## config.mk

```make
export PLATFORM = ihp-sg13g2
export DESIGN_NAME = pool_window_buffer
export DESIGN_NICKNAME = d
export VERILOG_FILES = /design/src/rtl/pool_pkg.sv /design/src/rtl/pool_line_buf.sv /design/src/rtl/pool_window_buffer.sv
export SDC_FILE = /design/constraint.sdc
export NUM_CORES = 1
export LEC_CHECK = 0
export ABC_CLOCK_PERIOD_IN_PS = 1500
export BUFFER_PORTS_ARGS = -buffer_cell sg13g2_buf_2
export CORE_ASPECT_RATIO = 1.4
export CORE_UTILIZATION = 40
export CTS_CLUSTER_SIZE = 8
export DETAILED_ROUTE_END_ITERATION = 8
export REMOVE_ABC_BUFFERS = 1
export SETUP_SLACK_MARGIN = 0.02
export SLEW_MARGIN = 25
export SYNTH_ARGS = -nofsm -noshare
export SYNTH_HDL_FRONTEND = slang
export SYNTH_SLANG_ARGS = --single-unit
```

## constraint.sdc

```tcl
create_clock -name clk -period 1.5 [get_ports clk]
set_input_delay 0.15 -clock clk [delete_from_list [all_inputs] [get_ports clk]]
set_output_delay 0.15 -clock clk [all_outputs]
set_load 0.005 [all_outputs]
```

## src/rtl/pool_pkg.sv

```systemverilog
// Shared types and constants for the 2x2 pooling window buffer.
package pool_pkg;

    typedef enum logic {
        ROW_EVEN = 1'b0,
        ROW_ODD  = 1'b1
    } row_state_e;

    // Lane positions inside a packed window; TL occupies the MSBs.
    localparam int TL = 3;
    localparam int TR = 2;
    localparam int BL = 1;
    localparam int BR = 0;

endpackage

```

## src/rtl/pool_line_buf.sv

```systemverilog
// One-row line buffer: single write port, two combinational read ports.
// Contents are never cleared; each even row overwrites before the odd row reads.
module pool_line_buf #(
    parameter int DATA_WIDTH = 8,
    parameter int IMG_WIDTH  = 28,
    localparam int AW        = (IMG_WIDTH > 1) ? $clog2(IMG_WIDTH) : 1
) (
    input  logic                  clk,
    input  logic                  we_i,
    input  logic [AW-1:0]         waddr_i,
    input  logic [DATA_WIDTH-1:0] wdata_i,
    input  logic [AW-1:0]         raddr0_i,
    output logic [DATA_WIDTH-1:0] rdata0_o,
    input  logic [AW-1:0]         raddr1_i,
    output logic [DATA_WIDTH-1:0] rdata1_o
);

    logic [DATA_WIDTH-1:0] mem_q [IMG_WIDTH];

    always_ff @(posedge clk) begin
        if (we_i) begin
            mem_q[waddr_i] <= wdata_i;
        end
    end

    assign rdata0_o = mem_q[raddr0_i];
    assign rdata1_o = mem_q[raddr1_i];

endmodule

```

## src/rtl/pool_window_buffer.sv

```systemverilog
// Builds 2x2 pooling windows from a raster pixel stream with a registered output.
// Optional frame_done pulse is enabled by defining POOL_WINDOW_FRAME_DONE_EN.
module pool_window_buffer
    import pool_pkg::*;
#(
    parameter int DATA_WIDTH = 8,
    parameter int IMG_WIDTH  = 28,
    parameter int IMG_HEIGHT = 28
) (
    input  logic                    clk,
    input  logic                    rst,
    input  logic                    in_valid,
    output logic                    in_ready,
    input  logic [DATA_WIDTH-1:0]   in_data,
    output logic                    win_valid,
    input  logic                    win_ready,
    output logic [4*DATA_WIDTH-1:0] win_data,
`ifdef POOL_WINDOW_FRAME_DONE_EN
    output logic                    frame_done,
`endif
    output row_state_e              dbg_state
);

    localparam int CW = (IMG_WIDTH > 1) ? $clog2(IMG_WIDTH) : 1;
    localparam int RW = (IMG_HEIGHT > 1) ? $clog2(IMG_HEIGHT) : 1;

    row_state_e                    state_q;
    logic [CW-1:0]                 col_q, col_d;
    logic [RW-1:0]                 row_q, row_d;
    logic [DATA_WIDTH-1:0]         hold_q;
    logic                          win_valid_q;
    logic [4*DATA_WIDTH-1:0]       win_data_q;
    logic [3:0][DATA_WIDTH-1:0]    win_n;
    logic [DATA_WIDTH-1:0]         lb_prev, lb_cur;
    logic                          accept, handoff, complete, col_last, row_last;

    assign accept   = in_valid && in_ready;
    assign handoff  = win_valid_q && win_ready;
    assign col_last = (col_q == CW'(IMG_WIDTH - 1));
    assign row_last = (row_q == RW'(IMG_HEIGHT - 1));
    assign complete = accept && (state_q == ROW_ODD) && col_q[0];

    pool_line_buf #(
        .DATA_WIDTH(DATA_WIDTH),
        .IMG_WIDTH (IMG_WIDTH)
    ) u_line_buf (
        .clk     (clk),
        .we_i    (accept && (state_q == ROW_EVEN)),
        .waddr_i (col_q),
        .wdata_i (in_data),
        .raddr0_i(col_q - CW'(1)),
        .rdata0_o(lb_prev),
        .raddr1_i(col_q),
        .rdata1_o(lb_cur)
    );

    always_comb begin
        col_d = col_q;
        row_d = row_q;
        if (accept) begin
            if (col_last) begin
                col_d = '0;
                row_d = row_last ? '0 : row_q + RW'(1);
            end else begin
                col_d = col_q + CW'(1);
            end
        end
        win_n     = '0;
        win_n[TL] = lb_prev;
        win_n[TR] = lb_cur;
        win_n[BL] = hold_q;
        win_n[BR] = in_data;
    end

`ifdef POOL_WINDOW_FRAME_DONE_EN
    // Tags the window in the output register as the last one of its frame.
    logic last_q;
    logic frame_done_q;

    always_ff @(posedge clk or posedge rst) begin
        if (rst) begin
            last_q       <= 1'b0;
            frame_done_q <= 1'b0;
        end else begin
            if (complete) begin
                last_q <= row_last && col_last;
            end
            frame_done_q <= handoff && last_q;
        end
    end

    assign frame_done = frame_done_q;
`endif

    always_ff @(posedge clk or posedge rst) begin
        if (rst) begin
            state_q     <= ROW_EVEN;
            col_q       <= '0;
            row_q       <= '0;
            hold_q      <= '0;
            win_valid_q <= 1'b0;
            win_data_q  <= '0;
        end else begin
            col_q <= col_d;
            row_q <= row_d;
            if (accept && col_last) begin
                state_q <= (state_q == ROW_EVEN) ? ROW_ODD : ROW_EVEN;
            end
            if (accept && (state_q == ROW_ODD) && !col_q[0]) begin
                hold_q <= in_data;
            end
            // A completing pixel can only arrive when the output slot is free or being handed off.
            if (complete) begin
                win_valid_q <= 1'b1;
                win_data_q  <= win_n;
            end else if (handoff) begin
                win_valid_q <= 1'b0;
            end
        end
    end

    assign in_ready  = !(win_valid_q && !win_ready);
    assign win_valid = win_valid_q;
    assign win_data  = win_data_q;
    assign dbg_state = state_q;

endmodule
```

== Word-level counts from Yosys, hierarchy flattened ==
Memory sizes are Yosys's and may differ from the RTL's. A register that Yosys moved wholly into a read port is not among the register bits.
Index checks and enable logic that the tools add are counted.
Widths: inputs -> output; s select.
Cells by class
  muxes and demuxes: 6
  reduce and logical (&&, ||, !) cells: 12
  add/sub/neg operators: 2
  bitwise logic cells: 1
  eq/ne operators: 1
Operator list (count)
  $logic_and 1x1->1: 8
  $add 5x1->5 const B: 1
  $eq 5x5->1 const B: 1
  $mux 1: 5
  $mux 5: 1
  $sub 5x1->5 const B: 1
  $logic_not 1->1: 3
  $reduce_bool 2->1: 1
  $not 1->1: 1
Word-level totals
  flip-flop bits (word level): 47
  RAM bits: 224
  memories: 1
  input bits: 12
Memories
  u_line_buf.mem_q: words 28, width 8, rd ports 2, clocked after memory_dff 2, write ports 1, line pool_line_buf.sv:18  | logic [DATA_WIDTH-1:0] mem_q [IMG_WIDTH];

== Longest topological paths before layout ==
Gate-level depths: netlist (run 1).
  depth in word-level cells: 7
  mapped depth: 10

== By module ==
A second synthesis (run 1) with hierarchy kept.
Unflattened totals
  cell total of the unflattened synthesis: 1015
  area, all modules: 26613.5 um^2
By module, submodules not included
  pool_line_buf: cells each 885, sequential area each 10973.5 um^2, times used 1, area each 23068.1 um^2
  pool_window_buffer: cells each 130, sequential area each 2302.5 um^2, times used 1, area each 3545.3 um^2

== Worst setup path before layout (run 1) ==
No wires, ideal clock.
  path kind: reg2reg
  start point: register col_q[1]
  end point: register win_data_q[21] (netlist: win_data[21]), read port of u_line_buf.mem_q
  buffers on the path: 4
  stages on the path, launching flop included: 9
  clock period less this slack: 1.241 ns
  setup time: 0.122 ns
  path slack: 0.259 ns
  arrival: 1.119 ns
  cell sequence: dfrbpq_1 -> buf_8 -> buf_4 -> buf_2 -> buf_2 -> mux4_1 -> a22oi_1 -> nand4_1 -> mux2_1
RTL lines
  start: declaration: line pool_window_buffer.sv:28  | logic [CW-1:0] col_q, col_d;
  start signal: assignment: line pool_window_buffer.sv:104  | col_q <= col_d;
  end: declaration: line pool_window_buffer.sv:32  | logic [4*DATA_WIDTH-1:0] win_data_q;

==> impl_metrics.csv, run 1 <==
group,metric,value,unit
worst_setup_path,cp_max_fo,8,
layout,final_cell_mix,"mux2_1, dfrbpq_1, tiehi",
synth,muxShareOfSynthArea,0.2867,
global_route,antenna_found_initial,0,
synth,syn_avg_cell_area,22.24,um^2
worst_setup_path,critical_path.max_stage_delay,0.24,ns
clock_network,cts_tree,"built",
run,cap_viol_max_count,0,
timing,setup_violations,0,
route,vias,10120,
layout,final_common_cell,"mux2_1",
synth,synth-seq-cells,271,
placed_design,routabilityCongestion,0.4886,
global_route,grt_pass1_vias,10420,
floorplan,std_cell_rows,78,
global_route,globalRoute.totalOverflow,0,
synth,yosys-top-cells-area,"dfrbpq_1, mux2_1, mux4_1, buf_2, a22oi_1",
floorplan,dieWidth,248.4,um
worst_setup_path,path_cells,"buf_8, buf_8, buf_2, mux2_1, mux4_1, and2_1, a221oi_1, o21ai_1, mux2_1",
worst_hold_path,worstHoldStart,"in_data[1]",
layout,areaGrowthSynthToFinish,21.13,%
worst_setup_path,r2r-start,"col_q[1]$_DFFE_PP0P_",
layout,drive_gt1_frac,0.1445,
timing,period_needed,1.427,ns
synth,yosysSeqAreaShare,0.5209,
worst_setup_path,reg2reg_slack,0.07,ns
synth,synth.distinct_cells,35,
timing,worstMarginPinSlew,0.5623,ns
worst_setup_path,cp.depth,9,
clock_network,cts_sinks,271,
route,wirelength,55020,um
clock_network,clk_latency,0.27,ns
clock_network,cts-root-buf,"buf_16",
timing,max-slew-margin-rel,0.7758,
clock_network,cts_max_path_buffers,3,
pwr,powerDensity,1061,nW/um^2
clock_network,htreeDepth,3,
global_route,grt_max_degree,9,
pwr,vdd_ir_drop_max,0.01175,V
placed_design,placed_cell_area,28320,um^2
floorplan,tap_cells,0,
layout,fillers,3446,
worst_hold_path,holdPathEnd,"u_line_buf.mem_q[0][1]$_DFFE_PP_",
worst_setup_path,cpMaxStageDelayCell,"mux4_1",
synth,yosys.area_share.simple,0.06855,
route,firstDrtPassIters,5,
layout,design_area,30880,um^2
timing,finalHoldViolCount,0,
worst_setup_path,crit_required,1.65,ns
clock_network,cts_buffers,43,
route,drtIter0Drc,688,
floorplan,boundaryPins,47,
placed_design,dpl.hpwl,42610,um
route,final_antenna_net_count,0,
clock_network,path_clk_slew,0.03,ns
worst_setup_path,worstSetupPathType,"reg2reg",
worst_hold_path,hold_depth,2,
synth,synth_comb_area_leader,"multiplexers",
worst_setup_path,cp-end-kind,"flop",
worst_setup_path,r2r-end,"win_data[23]$_DFFE_PP0P_",
synth,yosys_most_used_dff,"dfrbpq_1",
worst_setup_path,worstRegToRegCells,9,
worst_setup_path,crit_buf_inv,3,
synth,synth_xor_area_frac,0.002278,
layout,instances_no_fill,1557,
worst_setup_path,cp_data_arrival_time,1.58,ns
layout,fin_nets,1564,
floorplan,initial_utilization,0.4066,
synth,yosysWarnings,3,
timing,rsz0062_at_grt,"yes",
route,remaining_drc_errors,0,
worst_hold_path,hp-class,"in2reg",
route,via_per_inst,6.498,
placed_design,numPlacedInstances,1491,
worst_setup_path,path_delay_family,"multiplexers",
synth,synth_compound_area_frac,0.06940,
timing,fin_worst_skew,0.01005,ns
floorplan,core_area,62690,um^2
layout,diodes,0,
floorplan,die_h,333.7,um
timing,slew_violations,0,
global_route,grt_pass1_wl,81240,um
global_route,grt.total_usage,0.08734,
synth,synth_top_area_frac,0.5209,
pwr,p_leak,2208,nW
timing,max_freq,700.9,MHz
clock_network,postCtsHoldBufs,0,
floorplan,dieArea,82870,um^2
synth,syn-instance-count,1146,
timing,drv_fanout,0,
timing,fin_crit_sh,0.9511,
layout,fin_util,0.4925,
placed_design,port-buffer-count,46,
synth,yosys.area.top_type,"dfrbpq_1",
route,wl_per_cell,35.34,um
status,status,"finished, final reports clean",
worst_setup_path,worstSetupStartpointType,"flop",
synth,netlist_area,25490,um^2
timing,setup_tns,0,ns
## per-layer routing
metal	global-route usage	share of wire	routed length (um)
Metal3	0.1233	0.40	21990
Metal4	0.009024	0.060	3319
Metal5	0	0.00051	28
Metal2	0.2284	0.54	29680
## Yosys cell counts (3+ instances only)
master and instances:
nand4_1 7, buf_4 13, buf_1 49, nor2_1 43, buf_2 64, nor2b_1 23, o21ai_1 40, mux4_1 38
nor3_2 4, mux2_1 323, a21o_1 3, nand2_1 37, nand3_1 14, inv_1 15, a221oi_1 29, a21oi_1 47
buf_8 3, and2_1 13, nand2b_1 22, or3_1 4, a22oi_1 48, nor2b_2 3, nor3_1 5, nor2_2 4
dfrbpq_1 271, or2_1 10
## report_power, final
part	internal, W	switching (W)
clock network	0.00475	0.00227
logic	0.00585	0.00482
registers	0.0137	0.00131
## worst reg2reg max path, delay by kind of cell, from the launching register on
family | cells | stage delay (ns)
muxes | 3 | 0.52
buffers and inverters | 3 | 0.28
DFF | 1 | 0.20
AOI/OAI and AO/OA | 2 | 0.20
and+or+nand+nor | 1 | 0.12
## repair_timing
item / CTS / global route
setup endpoints to repair: 8 / 92
gates cloned: 0 / 0
setup buffers: 2 / 14
pin swaps: 2 / 9
gates resized for setup: 9 / 30
## sequential cells by signal, summed over array words and instances (netlist names)
name,count
u_line_buf.mem_q,224
dbg_state,1
win_data,32
hold_q,8
col_q,5
win_valid,1
## cell families (layout without fill, tap and decap cells)
| group | Yosys count | count (layout) |
|---|---|---|
| AO/OA/AOI/OAI | 167 | 167 |
| XOR/XNOR | 4 | 4 |
| buffers and inverters | 145 | 333 |
| flip-flops | 271 | 271 |
| multiplexers | 361 | 361 |
| other | 1 | 224 |
| AND/OR/NAND/NOR | 197 | 197 |
## final cells by class
cell class,count,area (um^2),share of cell area
clock buffer,49,2223,0.07199
clock inverter,1,5.443,0.0001763
inverter,15,81.65,0.002644
multi-input combinational,729,10950,0.3546
sequential,271,13280,0.4301
tie,224,1626,0.05265
timing repair buffer,268,2713,0.08785
## through the flow
step / hold WS [ns] / total power [W] / setup WS [ns]
global route: 0.07353 / 0.03406 / 0.009182
finish: 0.09703 / 0.03275 / 0.07328
floorplan: 0.2456 / 0.02183 / -2.892
CTS: 0.06677 / 0.03249 / 0.01950
global placement: 0.3020 / 0.02523 / -0.08523
detailed placement: 0.3017 / 0.02538 / -0.08912
## worst max path at each step
stage | from | end | slack, ns
4_1_cts | col_q[2]$_DFFE_PP0P_ | win_data[27]$_DFFE_PP0P_ | 0.02
5_1_grt | col_q[1]$_DFFE_PP0P_ | win_data[29]$_DFFE_PP0P_ | 0.009
6_report | col_q[1]$_DFFE_PP0P_ | win_data[23]$_DFFE_PP0P_ | 0.07
2_1_floorplan | col_q[0]$_DFFE_PP0P_ | win_data[19]$_DFFE_PP0P_ | -2.89
3_3_place_gp | col_q[1]$_DFFE_PP0P_ | win_data[21]$_DFFE_PP0P_ | -0.09
3_5_place_dp | col_q[1]$_DFFE_PP0P_ | win_data[21]$_DFFE_PP0P_ | -0.09
Power figures use the tool's default switching activity.
==> run 2: changes to the inputs <==
--- a/config.mk
+++ b/config.mk
@@ -11,9 +11,8 @@
 export CORE_UTILIZATION = 40
 export CTS_CLUSTER_SIZE = 8
 export DETAILED_ROUTE_END_ITERATION = 8
-export REMOVE_ABC_BUFFERS = 1
 export SETUP_SLACK_MARGIN = 0.02
-export SLEW_MARGIN = 25
+export SLEW_MARGIN = 20
 export SYNTH_ARGS = -nofsm -noshare
 export SYNTH_HDL_FRONTEND = slang
 export SYNTH_SLANG_ARGS = --single-unit
==> run 2 against run 1 <==
  * Final cell count is 1.7% lower
  * Sequential power about the same
  * Wire length down 2.5%
  * Critical path type unchanged
  * Highest routed layer unchanged
==> impl_metrics.csv, run 2 (synthesis results as in run 1) <==
group,metric,value,unit
status,status,"finished, final reports clean",
global_route,grt_pass1_vias,10310,
pwr,swShare,0.2537,
timing,setup_ws,0.05628,ns
layout,drive_gt1_frac,0.1359,
worst_setup_path,r2r-end,"win_data[28]$_DFFE_PP0P_",
floorplan,initial_utilization,0.4066,
floorplan,dieArea,82870,um^2
pwr,p_switching,0.008223,W
floorplan,tap_cells,0,
layout,design_area,30590,um^2
worst_setup_path,cp_max_fo,8,
route,wirelength,53630,um
timing,finalHoldViolCount,0,
worst_setup_path,cp-end-kind,"flop",
clock_network,cts_sinks,271,
layout,final_cell_mix,"mux2_1, dfrbpq_1, tiehi",
worst_setup_path,r2r-start,"col_q[1]$_DFFE_PP0P_",
worst_setup_path,reg2reg_slack,0.06,ns
global_route,grt_pass1_wl,79050,um
clock_network,clk_latency,0.27,ns
placed_design,dpl_worst_slack,-0.04995,ns
floorplan,core_area,62690,um^2
placed_design,dpl.hpwl,41130,um
route,drtIter0Drc,681,
route,vias,9952,
worst_setup_path,crit_required,1.63,ns
timing,max-slew-margin-rel,0.7923,
timing,rsz0062_at_grt,"yes",
pwr,powerDensity,1060,nW/um^2
floorplan,std_cell_rows,78,
timing,period_needed,1.444,ns
worst_setup_path,startpoint,"col_q[1]$_DFFE_PP0P_",
layout,largest_reg_flops,224,
layout,final_common_cell,"mux2_1",
clock_network,cts_max_path_buffers,3,
route,dr_wl_metal3,22030,um
global_route,globalRoute.totalOverflow,0,
timing,fin_crit_sh,0.9625,
worst_setup_path,endpoint,"win_data[28]$_DFFE_PP0P_",
layout,instances_no_fill,1531,
clock_network,htreeDepth,3,
route,remaining_drc_errors,0,
route,firstDrtPassIters,5,
route,wl_per_cell,35.03,um
floorplan,boundaryPins,47,
clock_network,path_clk_slew,0.02,ns
layout,fin_nets,1538,
placed_design,numPlacedInstances,1474,
layout,areaGrowthSynthToFinish,19.99,%
global_route,antenna_found_initial,1,
worst_hold_path,hp-class,"in2reg",
pwr,clockPowerShare,0.216,
worst_setup_path,worstSetupStartpointType,"flop",
worst_setup_path,cp_data_arrival_time,1.57,ns
placed_design,placed_cell_area,28180,um^2
clock_network,cts_buffers,43,
route,via_per_inst,6.500,
layout,fin_util,0.4878,
pwr,cellInternalPower,0.02418,W
placed_design,port-buffer-count,46,
global_route,grt_max_degree,9,
layout,largest_register,"u_line_buf.mem_q",
placed_design,routabilityCongestion,0.4921,
timing,worstMarginPinSlew,0.5207,ns
pwr,total_power,0.03241,W
route,final_antenna_net_count,0,
timing,slew_violations,0,
clock_network,cts_tree,"built",
floorplan,dieWidth,248.4,um
timing,fin_worst_skew,0.004679,ns
layout,diodes,0,
pwr,vdd_ir_drop_max,0.02340,V
timing,max_freq,692.7,MHz
worst_setup_path,worstSetupPathType,"reg2reg",
floorplan,die_h,333.7,um
timing,drv_fanout,0,
pwr,p_leak,2222,nW
worst_setup_path,worstRegToRegCells,8,
timing,setup_violations,0,
worst_hold_path,hold_depth,2,
route,dr_wl_metal4,1816,um
run,cap_viol_max_count,0,
pwr,seq_power_share,0.463,
pwr,comb_power_share,0.320,
clock_network,cts-root-buf,"buf_16",
route,metal2Wirelength,29780,um
global_route,grt.total_usage,0.08457,
clock_network,postCtsHoldBufs,0,
run 2: cell count changes in the layout (fill, tap and decap cells not counted), moves of 2 or more:
cell and change:
buf_4 +3, mux2_2 +3, nor2b_1 -2, mux2_1 -3, nand2_1 +2, buf_2 -15, buf_16 -2, nor2b_2 +2
nand2_2 -2, a21oi_2 -4, a21oi_1 +4, buf_1 -13
run 2: layer usage:
| metal | share of wire | track usage | vias to the layer above |
|---|---|---|---|
| Metal3 | 0.41 | 0.1233 | 237 |
| Metal4 | 0.034 | 0.002593 | 2 |
| Metal2 | 0.56 | 0.2223 | 4749 |
| Metal5 | 0.000037 | 0 | - |
| Metal1 | - | - | 4964 |
run 2: worst min path at each step:
stage                              from                                 to  slack [ns]
5_1_grt                      in_data[5]  u_line_buf.mem_q[11][5]$_DFFE_PP_        0.12
3_3_place_gp   win_data[24]$_DFFE_PP0P_           win_data[24]$_DFFE_PP0P_        0.29
2_1_floorplan  win_data[24]$_DFFE_PP0P_           win_data[24]$_DFFE_PP0P_        0.27
6_report                     in_data[5]  u_line_buf.mem_q[11][5]$_DFFE_PP_        0.16
3_5_place_dp   win_data[24]$_DFFE_PP0P_           win_data[24]$_DFFE_PP0P_        0.30
4_1_cts                      in_data[4]            win_data[4]$_DFFE_PP0P_        0.12
run 2: through the flow:
| step | setup TNS (ns) | hold slack, ns |
|---|---|---|
| floorplan | 0 | 0.2699 |
| global placement | -0.06230 | 0.2930 |
| detailed placement | -0.09967 | 0.3019 |
| CTS | -0.003468 | 0.1209 |
| global route | -0.01100 | 0.1217 |
| finish | 0 | 0.1573 |
run 2: power by group through the flow:
| stage | sequential [W] | combinational, W | clock [W] |
|---|---|---|---|
| after global routing | 0.0152 | 0.0111 | 0.00732 |
| final | 0.0150 | 0.0104 | 0.00701 |
| after detailed placement | 0.0151 | 0.0101 | 0 |
| after global placement | 0.0150 | 0.00998 | 0 |
| after floorplan | 0.0145 | 0.00736 | 0 |
| after CTS | 0.0150 | 0.0102 | 0.00703 |
run 2: repair_timing:
item,in CTS,in global routing
pin swaps,3,10
setup endpoints to repair,15,117
setup buffers,3,4
gates resized for setup,9,23
run 2: cell type report:
cell class | instances | area [um^2]
Sequential cell | 271 | 13280
Timing Repair Buffer | 242 | 2459
Clock inverter | 1 | 5.443
Multi-Input combinational cell | 729 | 10910
Clock buffer | 49 | 2223
Fill cell | 3432 | 32110
Inverter | 15 | 81.65
Tie cell | 224 | 1626
run 2: critical path, cell delays in order, from the launching register on:
cell,delay (ns)
dfrbpq_2,0.21
buf_2,0.12
buf_8,0.10
buf_8,0.09
mux2_1,0.20
a221oi_1,0.14
a21oi_1,0.07
nor4_1,0.27
a221oi_1,0.09
==> run 3: changes to the inputs <==
--- a/config.mk
+++ b/config.mk
@@ -11,6 +11,7 @@
 export CORE_UTILIZATION = 40
 export CTS_CLUSTER_SIZE = 8
 export DETAILED_ROUTE_END_ITERATION = 8
+export PLACE_DENSITY = 0.64
 export SETUP_SLACK_MARGIN = 0.02
 export SLEW_MARGIN = 20
 export SYNTH_ARGS = -nofsm -noshare
==> run 3 against run 2 <==
  * Non-clock buffer count up 11
  * Sequential share of layout area fell by 0.22 points
  * Cell area up 0.50%
  * Die area did not move
  * Register-to-register slack lost 0.03 ns
  * Flip-flop and latch count stayed put
  * Setup slack lost 0.028 ns
  * Clock-buffer cell count unchanged
  * Hold slack worse by 0.0030 ns
  * Sequential power hardly changed
  * Fmax down 1.9%
  * Power grew 0.52%
  * Highest routed layer unchanged
==> impl_metrics.csv, run 3 (synthesis results as in run 1) <==
group,metric,value,unit
global_route,grt_pass1_wl,81100,um
clock_network,cts-root-buf,"buf_16",
timing,worstMarginPinSlew,0.5421,ns
worst_setup_path,path_delay_family,"simple AND/OR/NAND/NOR gates",
global_route,grt_max_degree,9,
timing,setup_violations,0,
route,vias,10210,
pwr,powerDensity,1060,nW/um^2
global_route,grt_pass1_vias,10300,
layout,areaGrowthSynthToFinish,20.59,%
timing,period_needed,1.471,ns
clock_network,clk_latency,0.27,ns
worst_setup_path,reg2reg_slack,0.03,ns
placed_design,port-buffer-count,46,
timing,slew_violations,0,
global_route,globalRoute.totalOverflow,0,
route,via_per_inst,6.624,
timing,holdWs,0.1543,ns
route,drtIter0Drc,790,
floorplan,std_cell_rows,78,
layout,final_common_cell,"mux2_1",
route,remaining_drc_errors,0,
global_route,use_metal3,0.1225,
clock_network,cts_tree,"built",
floorplan,initial_utilization,0.4066,
route,final_antenna_net_count,0,
worst_setup_path,crit_buf_inv,2,
status,status,"finished, final reports clean",
global_route,grt-busiest-layer,"Metal2",
worst_setup_path,cp-end-kind,"flop",
timing,drv_fanout,0,
worst_hold_path,hp-class,"in2reg",
worst_setup_path,path_cells,"buf_8, nor3_2, mux2_2, buf_1, o21ai_1, nand3_1, o21ai_1",
layout,largest_reg_flops,224,
layout,fin_nets,1549,
clock_network,cts_buffers,43,
clock_network,cts_max_path_buffers,3,
route,wl_per_cell,36.02,um
worst_setup_path,critical_path.max_stage_delay,0.29,ns
worst_setup_path,worstSetupStartpointType,"flop",
timing,max-slew-margin-rel,0.7838,
placed_design,placed_cell_area,28330,um^2
floorplan,core_area,62690,um^2
worst_setup_path,cp_data_arrival_time,1.60,ns
layout,drive_gt1_frac,0.1394,
global_route,grtUsagemetal2,0.2349,
floorplan,die_h,333.7,um
clock_network,path_clk_slew,0.03,ns
worst_setup_path,cp_common_cell,"o21ai_1",
global_route,grt.total_usage,0.08781,
global_route,grtUsagemetal4,0.005601,
global_route,antenna_found_initial,0,
worst_setup_path,cpMaxStageDelayCell,"mux2_2",
pwr,vdd_ir_drop_max,0.01587,V
floorplan,tap_cells,0,
clock_network,postCtsHoldBufs,0,
route,firstDrtPassIters,5,
worst_setup_path,cp_max_fo,7,
floorplan,dieArea,82870,um^2
pwr,total_power,0.03258,W
clock_network,htreeDepth,3,
timing,fin_worst_skew,0.006580,ns
worst_setup_path,worstSetupPathType,"reg2reg",
floorplan,boundaryPins,47,
timing,finalHoldViolCount,0,
run,cap_viol_max_count,0,
timing,rsz0062_at_grt,"yes",
layout,largest_register,"u_line_buf.mem_q",
placed_design,routabilityCongestion,0.4655,
layout,fin_util,0.4903,
timing,max_freq,679.7,MHz
route,wirelength,55550,um
pwr,p_leak,2214,nW
layout,diodes,0,
layout,design_area,30740,um^2
worst_setup_path,crit_required,1.63,ns
clock_network,cts_sinks,271,
timing,fin_crit_sh,0.9808,
layout,final_cell_mix,"mux2_1, dfrbpq_1, tiehi",
floorplan,dieWidth,248.4,um
placed_design,dpl.hpwl,42270,um
[run 3: tightest hold or removal path, delay by kind of cell]
kind / cells / cell delay, ns
buffers and inverters: 1 / 0.05
AND/OR/NAND/NOR: 2 / 0.18
[run 3: worst paths after layout]
kind	start	endpoint	cells after the start
worst max register to register	col_q[1]$_DFFE_PP0P_	win_data[27]$_DFFE_PP0P_	7
worst min-delay path	win_ready	win_valid$_DFFE_PP0P_	3
min in group asynchronous	rst	win_data[12]$_DFFE_PP0P_	2
max in group asynchronous	rst	win_valid$_DFFE_PP0P_	4
worst min register to register	win_data[25]$_DFFE_PP0P_	win_data[25]$_DFFE_PP0P_	2
worst max-delay path	col_q[1]$_DFFE_PP0P_	win_data[27]$_DFFE_PP0P_	7
[run 3: timing repair]
| item | 4_1_cts | 5_1_grt |
|---|---|---|
| setup buffers | 0 | 8 |
| setup endpoints to repair | 8 | 34 |
| resized for setup | 5 | 18 |
| pin swaps | 1 | 20 |
| hold endpoints to repair | 0 | 0 |
[run 3: report_power, final]
| group | switching [W] | internal (W) |
|---|---|---|
| clock | 0.00226 | 0.00475 |
| sequential | 0.00130 | 0.0137 |
| combinational | 0.00475 | 0.00577 |
[run 3: metal layers]
metal   vias up  wire length (um)
Metal5        -                94
Metal2     4831             30130
Metal3      381             22010
Metal4       18              3319
Metal1     4984                 -
[run 3: cell type report]
type	count	area, um^2
timing repair buffer	253	2620
multi-input combinational	729	10900
clock buffer	49	2223
sequential	271	13280
fill	3441	31960
clock inverter	1	5.443
tie	224	1626
inverter	15	81.65
[run 3: stage by stage]
stage          setup TNS (ns)  instances  setup WS, ns
6_report                    0       1542       0.02875
5_1_grt             -0.004017       1542     -0.004017
4_1_cts                     0       1534       0.02401
3_5_place_dp       -0.0007779       1484    -0.0007779
3_3_place_gp                0       1484       0.03178
2_1_floorplan               0       1369        0.2591
